<file path="config.mk">
export PLATFORM = asap7
export DESIGN_NAME = spike_fanout_dispatcher
export DESIGN_NICKNAME = d
export VERILOG_FILES = /design/src/rtl/fire_pkg.sv /design/src/rtl/fanout_counters.sv /design/src/rtl/spike_fanout_dispatcher.sv
export SDC_FILE = /design/constraint.sdc
export NUM_CORES = 1
export LEC_CHECK = 0
export ABC_CLOCK_PERIOD_IN_PS = 400
export BUFFER_PORTS_ARGS = -buffer_cell BUFx2_ASAP7_75t_R
export CORE_MARGIN = 1.2
export CORE_UTILIZATION = 51
export CORNER = TC
export DETAILED_ROUTE_END_ITERATION = 8
export PLACE_DENSITY_LB_ADDON = 0.25
export SETUP_SLACK_MARGIN = 5.0
export SLEW_MARGIN = 20
export SYNTH_ARGS = -nofsm -noshare
export SYNTH_HDL_FRONTEND = slang
export SYNTH_SLANG_ARGS = --single-unit
</file>
<file path="constraint.sdc">
# times in ps, capacitances in fF
create_clock -name clk -period 400 [get_ports clk]
set_input_delay 20 -clock clk [delete_from_list [all_inputs] [get_ports clk]]
set_output_delay 20 -clock clk [all_outputs]
set_load 1 [all_outputs]
</file>
<file path="src/rtl/fire_pkg.sv">
// Shared widths, FSM state encoding and memory word layouts for the fire datapath.
package fire_pkg;

  localparam int unsigned TAG_W  = 8;
  localparam int unsigned EPTR_W = 12;
  localparam int unsigned W_W    = 16;
  localparam int unsigned CNT_W  = 16;

  localparam int unsigned PTR_W  = 2 * EPTR_W;
  localparam int unsigned EDGE_W = TAG_W + W_W;

  // ptr_rdata = {end, begin}
  localparam int unsigned PTR_BEGIN_LSB = 0;
  localparam int unsigned PTR_END_LSB   = EPTR_W;

  typedef enum logic [1:0] {
    ST_IDLE     = 2'd0,
    ST_PTR_WAIT = 2'd1,
    ST_EDGE_RD  = 2'd2,
    ST_EDGE_OUT = 2'd3
  } state_e;

  typedef struct packed {
    logic [TAG_W-1:0] dst;
    logic [W_W-1:0]   weight;
  } edge_t;

  // An end of 0 stands for the top of the address space, so only a non-zero end below begin is malformed.
  function automatic logic ptr_malformed(input logic [EPTR_W-1:0] ptr_begin,
                                         input logic [EPTR_W-1:0] ptr_end);
    return (ptr_end != '0) && (ptr_end < ptr_begin);
  endfunction

endpackage

</file>
<file path="src/rtl/fanout_counters.sv">
// Spike/event statistics counters and the sticky malformed-pointer flag.
module fanout_counters
  import fire_pkg::*;
(
  input  logic             clk,
  input  logic             rst_n,
  input  logic             spike_inc,
  input  logic             event_inc,
  input  logic             err_set,
  output logic [CNT_W-1:0] spike_cnt,
  output logic [CNT_W-1:0] event_cnt,
  output logic             ptr_err
);

  logic [CNT_W-1:0] spike_cnt_q, spike_cnt_d;
  logic [CNT_W-1:0] event_cnt_q, event_cnt_d;
  logic             ptr_err_q, ptr_err_d;

  always_comb begin
    spike_cnt_d = spike_cnt_q;
    event_cnt_d = event_cnt_q;
    ptr_err_d   = ptr_err_q;
    if (spike_inc) spike_cnt_d = spike_cnt_q + CNT_W'(1);
    if (event_inc) event_cnt_d = event_cnt_q + CNT_W'(1);
    if (err_set)   ptr_err_d   = 1'b1;
  end

  always_ff @(posedge clk or negedge rst_n) begin
    if (!rst_n) begin
      spike_cnt_q <= '0;
      event_cnt_q <= '0;
      ptr_err_q   <= 1'b0;
    end else begin
      spike_cnt_q <= spike_cnt_d;
      event_cnt_q <= event_cnt_d;
      ptr_err_q   <= ptr_err_d;
    end
  end

  assign spike_cnt = spike_cnt_q;
  assign event_cnt = event_cnt_q;
  assign ptr_err   = ptr_err_q;

endmodule

</file>
<file path="src/rtl/spike_fanout_dispatcher.sv">
// Pops fired-neuron tags and walks their CSR edge lists, emitting one synapse event per edge.
module spike_fanout_dispatcher
  import fire_pkg::*;
(
  input  logic              clk,
  input  logic              asyn_reset_n,
  input  logic              run,
  input  logic              fifo_empty,
  input  logic [TAG_W-1:0]  fifo_out_tag,
  output logic              fifo_deq,
  output logic [TAG_W-1:0]  ptr_addr,
  input  logic [PTR_W-1:0]  ptr_rdata,
  output logic [EPTR_W-1:0] edge_addr,
  input  logic [EDGE_W-1:0] edge_rdata,
  output logic              syn_valid,
  input  logic              syn_ready,
  output logic [TAG_W-1:0]  syn_dst,
  output logic [W_W-1:0]    syn_weight,
  output logic              busy,
  output logic              ptr_err,
  output logic [CNT_W-1:0]  spike_cnt,
  output logic [CNT_W-1:0]  event_cnt
);

  state_e            state_q, state_d;
  logic              armed_q, armed_d;
  logic [TAG_W-1:0]  cur_tag_q, cur_tag_d;
  logic [EPTR_W-1:0] cur_q, cur_d;
  logic [EPTR_W-1:0] end_q, end_d;
  logic [EPTR_W-1:0] edge_addr_q, edge_addr_d;
  logic              syn_valid_q, syn_valid_d;
  logic [TAG_W-1:0]  syn_dst_q, syn_dst_d;
  logic [W_W-1:0]    syn_weight_q, syn_weight_d;
  logic              busy_q, busy_d;

  logic              pop_c, accept_c, err_c;
  logic [EPTR_W-1:0] ptr_begin_c, ptr_end_c, cur_inc_c;
  edge_t             edge_c;

  assign ptr_begin_c = ptr_rdata[PTR_BEGIN_LSB +: EPTR_W];
  assign ptr_end_c   = ptr_rdata[PTR_END_LSB +: EPTR_W];
  assign cur_inc_c   = cur_q + EPTR_W'(1);
  assign edge_c      = edge_t'(edge_rdata);

  // Next-state and datapath; addresses are decided here so the memories see them one edge early.
  always_comb begin
    state_d      = state_q;
    armed_d      = 1'b1;
    cur_tag_d    = cur_tag_q;
    cur_d        = cur_q;
    end_d        = end_q;
    edge_addr_d  = edge_addr_q;
    syn_valid_d  = syn_valid_q;
    syn_dst_d    = syn_dst_q;
    syn_weight_d = syn_weight_q;
    pop_c        = 1'b0;
    accept_c     = 1'b0;
    err_c        = 1'b0;

    case (state_q)
      ST_IDLE: begin
        if (armed_q && run && !fifo_empty) begin
          pop_c     = 1'b1;
          cur_tag_d = fifo_out_tag;
          state_d   = ST_PTR_WAIT;
        end
      end
      ST_PTR_WAIT: begin
        if (ptr_end_c == ptr_begin_c) begin
          state_d = ST_IDLE;
        end else if (ptr_malformed(ptr_begin_c, ptr_end_c)) begin
          err_c   = 1'b1;
          state_d = ST_IDLE;
        end else begin
          cur_d       = ptr_begin_c;
          end_d       = ptr_end_c;
          edge_addr_d = ptr_begin_c;
          state_d     = ST_EDGE_RD;
        end
      end
      ST_EDGE_RD: begin
        syn_valid_d  = 1'b1;
        syn_dst_d    = edge_c.dst;
        syn_weight_d = edge_c.weight;
        state_d      = ST_EDGE_OUT;
      end
      ST_EDGE_OUT: begin
        if (syn_ready) begin
          accept_c    = 1'b1;
          syn_valid_d = 1'b0;
          if (cur_inc_c == end_q) begin
            state_d = ST_IDLE;
          end else begin
            cur_d       = cur_inc_c;
            edge_addr_d = cur_inc_c;
            state_d     = ST_EDGE_RD;
          end
        end
      end
      default: state_d = ST_IDLE;
    endcase

    busy_d = (state_d != ST_IDLE);
  end

  always_ff @(posedge clk or negedge asyn_reset_n) begin
    if (!asyn_reset_n) begin
      state_q      <= ST_IDLE;
      armed_q      <= 1'b0;
      cur_tag_q    <= '0;
      cur_q        <= '0;
      end_q        <= '0;
      edge_addr_q  <= '0;
      syn_valid_q  <= 1'b0;
      syn_dst_q    <= '0;
      syn_weight_q <= '0;
      busy_q       <= 1'b0;
    end else begin
      state_q      <= state_d;
      armed_q      <= armed_d;
      cur_tag_q    <= cur_tag_d;
      cur_q        <= cur_d;
      end_q        <= end_d;
      edge_addr_q  <= edge_addr_d;
      syn_valid_q  <= syn_valid_d;
      syn_dst_q    <= syn_dst_d;
      syn_weight_q <= syn_weight_d;
      busy_q       <= busy_d;
    end
  end

  fanout_counters u_counters (
    .clk       (clk),
    .rst_n     (asyn_reset_n),
    .spike_inc (pop_c),
    .event_inc (accept_c),
    .err_set   (err_c),
    .spike_cnt (spike_cnt),
    .event_cnt (event_cnt),
    .ptr_err   (ptr_err)
  );

  assign fifo_deq   = pop_c;
  assign ptr_addr   = cur_tag_d;
  assign edge_addr  = edge_addr_d;
  assign syn_valid  = syn_valid_q;
  assign syn_dst    = syn_dst_q;
  assign syn_weight = syn_weight_q;
  assign busy       = busy_q;

endmodule

</file>
# Word level (Yosys, flattened, before mapping)
# Index checks and enable logic that the tools add are counted.
# word_totals
register_bits,106
output_inout_bits,80
# classes
addsub,3
magnitude_cmp,1
n_eq_ne,9
n_mux,27
bitwise,2
n_reduce_logical,12
# ops
cell,n
$mux W12,8
$pmux W12 S2,2
$add A16 B1 Y16 const B,2
$eq A12 B12 Y1,2
$mux W8,2
$add A12 B1 Y12 const B,1
$lt A12 B12 Y1,1
$reduce_bool A12 Y1,1
$mux W2,5
$mux W1,8
$ne A2 B2 Y1 const B,4
$pmux W2 S4,1
$reduce_bool A2 Y1,3
$reduce_and A5 Y1,1
$eq A2 B2 Y1 const B,2
$logic_and A1 B1 Y1,3
$reduce_and A3 Y1,1
$eq A2 B1 Y1 const B,1
$logic_not A2 Y1,1
$not A1 Y1,2
$pmux W1 S2,1
$reduce_and A2 Y1,1
$logic_not A1 Y1,1

# Depth between registers and ports, before layout
# logic_depth
depth_word,6
ltp_mapped,12
ltp_nobuf,8

# Hierarchy
# From an unflattened synthesis, not the netlist that was laid out.
# hier_totals
cells_unflattened,650
area_unflattened_um2,90.615
# by_module_without_submodules
mod,instances,cells_each,area_each_um2
spike_fanout_dispatcher,1,506,67.389
fanout_counters,1,144,23.226

# Least setup slack after synthesis
# No wires, ideal clock.
# synth_timing
kind,reg-to-reg
from,register cur_q[0]
to,register cur_q[7]
arrival_ps,426.1
slack_ps,-54.4
stages_incl_launch_ff,13
period_less_slack_ps,454.4
path_cell_list,DFFASRHQNx1 BUFx6f OR4x1 BUFx6f NOR3x1 XNOR2x2 AO221x1 OR5x1 BUFx3 AO21x2 BUFx6f OA211x2 OAI22x1
# synth_via
elab_chain_len,4
elab_cells_between_ends,7
cone_classes,add/sub (1); eq/ne (2); mux (3); reduce/logical (1)
# synth_lines
element,line_no,source
start: declaration,spike_fanout_dispatcher.sv:28,"logic [EPTR_W-1:0] cur_q, cur_d;"
start signal: assignment,spike_fanout_dispatcher.sv:122,cur_q <= cur_d;
$add A12 B1 Y12 *,spike_fanout_dispatcher.sv:42,assign cur_inc_c = cur_q + EPTR_W'(1);
$eq A12 B12 Y1 or $mux W12 (tied branches),spike_fanout_dispatcher.sv:91,if (cur_inc_c == end_q) begin
$ne A2 B2 Y1 (no source line) or $mux W12 (tied branches),n/a,
$reduce_and A5 Y1 (no source line) or $pmux W12 S2 (tied branches),n/a,
# Mark *: on every way between the ends. The rest lies on a longest branch, timed or not. The select of a mux whose other input is x is not followed.
# A chain may end at the register's enable or synchronous reset.

# Worst setup path after layout
# layout_timing
from,register cur_q[0]
to,output edge_addr[9]
# layout_via
elab_chain_len,5
# layout_lines
element,line_no,source
$add A12 B1 Y12 *,spike_fanout_dispatcher.sv:42,
$eq A12 B12 Y1,spike_fanout_dispatcher.sv:91,
$mux W12 *,spike_fanout_dispatcher.sv:91,
$mux W12 *,spike_fanout_dispatcher.sv:88,if (syn_ready) begin
$pmux W12 S2 *,spike_fanout_dispatcher.sv:60,case (state_q)
end: declaration,spike_fanout_dispatcher.sv:13,"output logic [EPTR_W-1:0] edge_addr,"
# Mark *: on every way between the ends. The rest lies on a longest branch, timed or not.

==> run metrics <==
status=finished, violations left; failing checks=negative setup slack; via count=about 7200; worst slew pin tran=211.3 ps; HPWL Detailed=1.479 mm; first-pass GRT wire length=3.309 mm; Crit path max-delay family=simple AND/OR/NAND/NOR gates; Root Buffer=BUFx4; period utilization=1.270; distinct cell type count after synthesis=39; layout cell share with drive strength beyond 1=0.4708; most used cell, CP=BUFx3; crit path launch type=flip-flop; Area Growth Syn to Fin=37.87%; H-tree depth=3; RSZ-0062 raised after global routing=yes; vias per cell=6.543; Fmax=1.968 GHz; M3 routed wirelength=between 1 and 1.5 mm; Layout fillers=768; core area=164.5 µm²; commonest non-fill, non-tap cell in the layout=BUFx2; largest net degree at the start of global routing=60; WP data required=380 ps; pre-CTS setup slack=-38.62 ps; peak supply drop=a little under 4 mV; nets=1067; routed length per placed instance=1.870 µm; Syn. warnings=1; io pins=141; Num CTS Buffers=9; CTS tree=built; Max Root-Sink Buffers=2; Antenna Cells=0; Setup Skew=6.617 ps; Yosys top cell area share=0.4634; GRT Resource Usage Total=0.1051; Max Slew Vio Count=0; WP buf/inv=2; M2 WL=737 µm; synthesized area=86.71 µm²; power density over the cells=14990 mW/mm²; DIE AREA=238.3 µm²; ANT nets after route=0; insertion delay to the later sink of the worst-skew pair=68 ps; Max-slew headroom=0.3396; main flop type after synthesis=DFFASRHQNx1; row count=47; final setup violating endpoints=36; GPL Wtd Cong=around 0.6; Non-Filler Instances=1105; Slowest-stage cell, CP=DFFASRHQNx1; CP Data Arrival Time=488 ps; min Tclk post-route=just over 500 ps; die extent in x=15.44 µm; total gr overflow=0; sequential fraction of the synthesis area=0.4634; WL final=2.066 mm; maxcap violations=0; worst-path cell chain=OR4x2 > BUFx3 > XNOR2x2 > XOR2x2 > AO211x2 > OR5x1 > AO21x2 > NAND2x2 > AO222x2 > BUFx3; Initial DRC Count=between 150 and 200; Worst setup EP type=output pin; most frequent cells in the layout=238 x BUFx2, 107 x TIEHIx1, 106 x DFFASRHQNx1, 105 x INVx1, 68 x BUFx3; die height=around 15 µm; DR pass1 iterations=6; Tightest Hold Check Type=in -> reg; Final Hold Vio Count=0; final hold slack=3.968 ps; M4 wire len=266 µm; Synth Instances=599; DRC violations left=0; post-synth top area cell=DFFASRHQNx1; vias in the first global route=6652; leakage power=85.24 nW; FF+latch count, synth=106; CTS Sinks=106; placed cells=967; kind of critical path=reg -> out; main area contributors after synthesis=DFFASRHQNx1 46%, XNOR2x2 7.6%, INVx1 5.3%; Initial Utilization=0.5272; post-route setup slack=-108.2 ps; crit-path max cell delay=about 70 ps; Crit Path Max Fanout=6; clk slew on worst S/H paths=between 30 and 40 ps; syn avg cell area=around 0.14 µm²; I/O Buffers=140; asr flop ratio synth=1.000
## registers in the layout, summed over array words and instances (netlist names), 2 cells and up
name	count
syn_weight	16
u_counters.event_cnt	16
u_counters.spike_cnt	16
cur_q	12
edge_addr_q	12
end_q	12
cur_tag_q	8
syn_dst	8
state_q	2
## synth_stat cells, types with 2 or more instances
| cell | number |
|---|---|
| OR2x2 | 10 |
| INVx1 | 106 |
| BUFx3 | 4 |
| OA21x2 | 27 |
| AOI21x1 | 5 |
| NAND3x1 | 2 |
| BUFx6f | 4 |
| XOR2x2 | 5 |
| OAI22x1 | 3 |
| AO22x1 | 3 |
| NOR2x1 | 20 |
| OR4x1 | 12 |
| OA211x2 | 10 |
| BUFx2 | 21 |
| AO222x2 | 12 |
| OAI21x1 | 13 |
| XNOR2x2 | 41 |
| AO21x1 | 51 |
| NOR3x1 | 7 |
| OR3x1 | 30 |
| AO221x1 | 3 |
| AND2x2 | 24 |
| OR5x1 | 7 |
| AND4x1 | 5 |
| AND3x1 | 35 |
| NAND2x1 | 21 |
| DFFASRHQNx1 | 106 |
## metal layers
| layer | vias to the layer above | share of wire | track usage |
|---|---|---|---|
| M7 | - | 0 | 0 |
| M6 | 0 | 0 | 0 |
| M5 | 0 | 0.025 | 0.02670 |
| M4 | 66 | 0.13 | 0.02452 |
| M3 | 551 | 0.49 | 0.2099 |
| M2 | 3910 | 0.36 | 0.2518 |
| M1 | 2703 | - | - |
## repair_timing
item,4_1_cts,5_1_grt
pin swaps,15,13
gates resized for setup,23,6
gates cloned,1,0
hold buffers,108,3
endpoints found under the setup margin,36,39
setup buffers,5,7
endpoints found under the hold margin,125,3
## logic make-up (layout without fill, tap and decap cells)
logic type | Yosys count | count (layout) | share of synthesized area
flip-flops | 106 | 106 | 0.4634
AO/OA/AOI/OAI | 135 | 135 | 0.1766
adder cells (fa/ha/maj) | 1 | 1 | 0.001513
buffers and inverters | 135 | 440 | 0.08189
XOR/XNOR | 47 | 47 | 0.08710
AND/OR/NAND/NOR | 174 | 175 | 0.1890
other | 1 | 107 | 0.0005045
## tightest hold or removal path, delay by kind of cell
kind,cells,cell delay [ps]
compound gates,1,33
buf+inv,2,38
## path summary, 6_finish.rpt
kind / from / end / slack [ps] / cells past startpoint
min: ptr_rdata[5] / edge_addr_q[5] / 4 / 3
max: cur_q[0] / edge_addr[9] / -108 / 10
min in group asynchronous: asyn_reset_n / u_counters.event_cnt[7] / 7 / 3
min reg2reg: u_counters.ptr_err / u_counters.ptr_err / 54 / 1
max reg2reg: cur_q[1] / cur_q[0] / -65 / 12
max in group asynchronous: asyn_reset_n / cur_q[8] / 276 / 4
## power by group
group          switching, mW  internal, mW
sequential            0.0830         0.485
combinational          0.476         0.569
clock                  0.111        0.0679
total                  0.670          1.12
## stage by stage
stage | instance area (µm²) | utilization | setup TNS, ps | power (mW)
floorplan | 91.61 | - | -939.6 | 1.276
global placement | 107.4 | 0.6532 | -609.7 | 1.524
detailed placement | 107.4 | 0.6532 | -853.4 | 1.536
CTS | 118.8 | 0.7222 | -1810 | 1.773
global route | 119.5 | 0.7269 | -2389 | 1.854
finish | 119.5 | 0.7269 | -2083 | 1.792
## final cells by class
type	instances	area, µm²	area share
tie	107	4.680	0.03915
clock inverter	5	0.9477	0.007928
multi-input combinational	358	39.91	0.3338
timing repair buffer	318	25.11	0.2100
tap	94	2.741	0.02293
inverter	106	4.680	0.03915
sequential	106	40.18	0.3361
clock buffer	11	1.298	0.01086
Power figures use the tool's default switching activity.
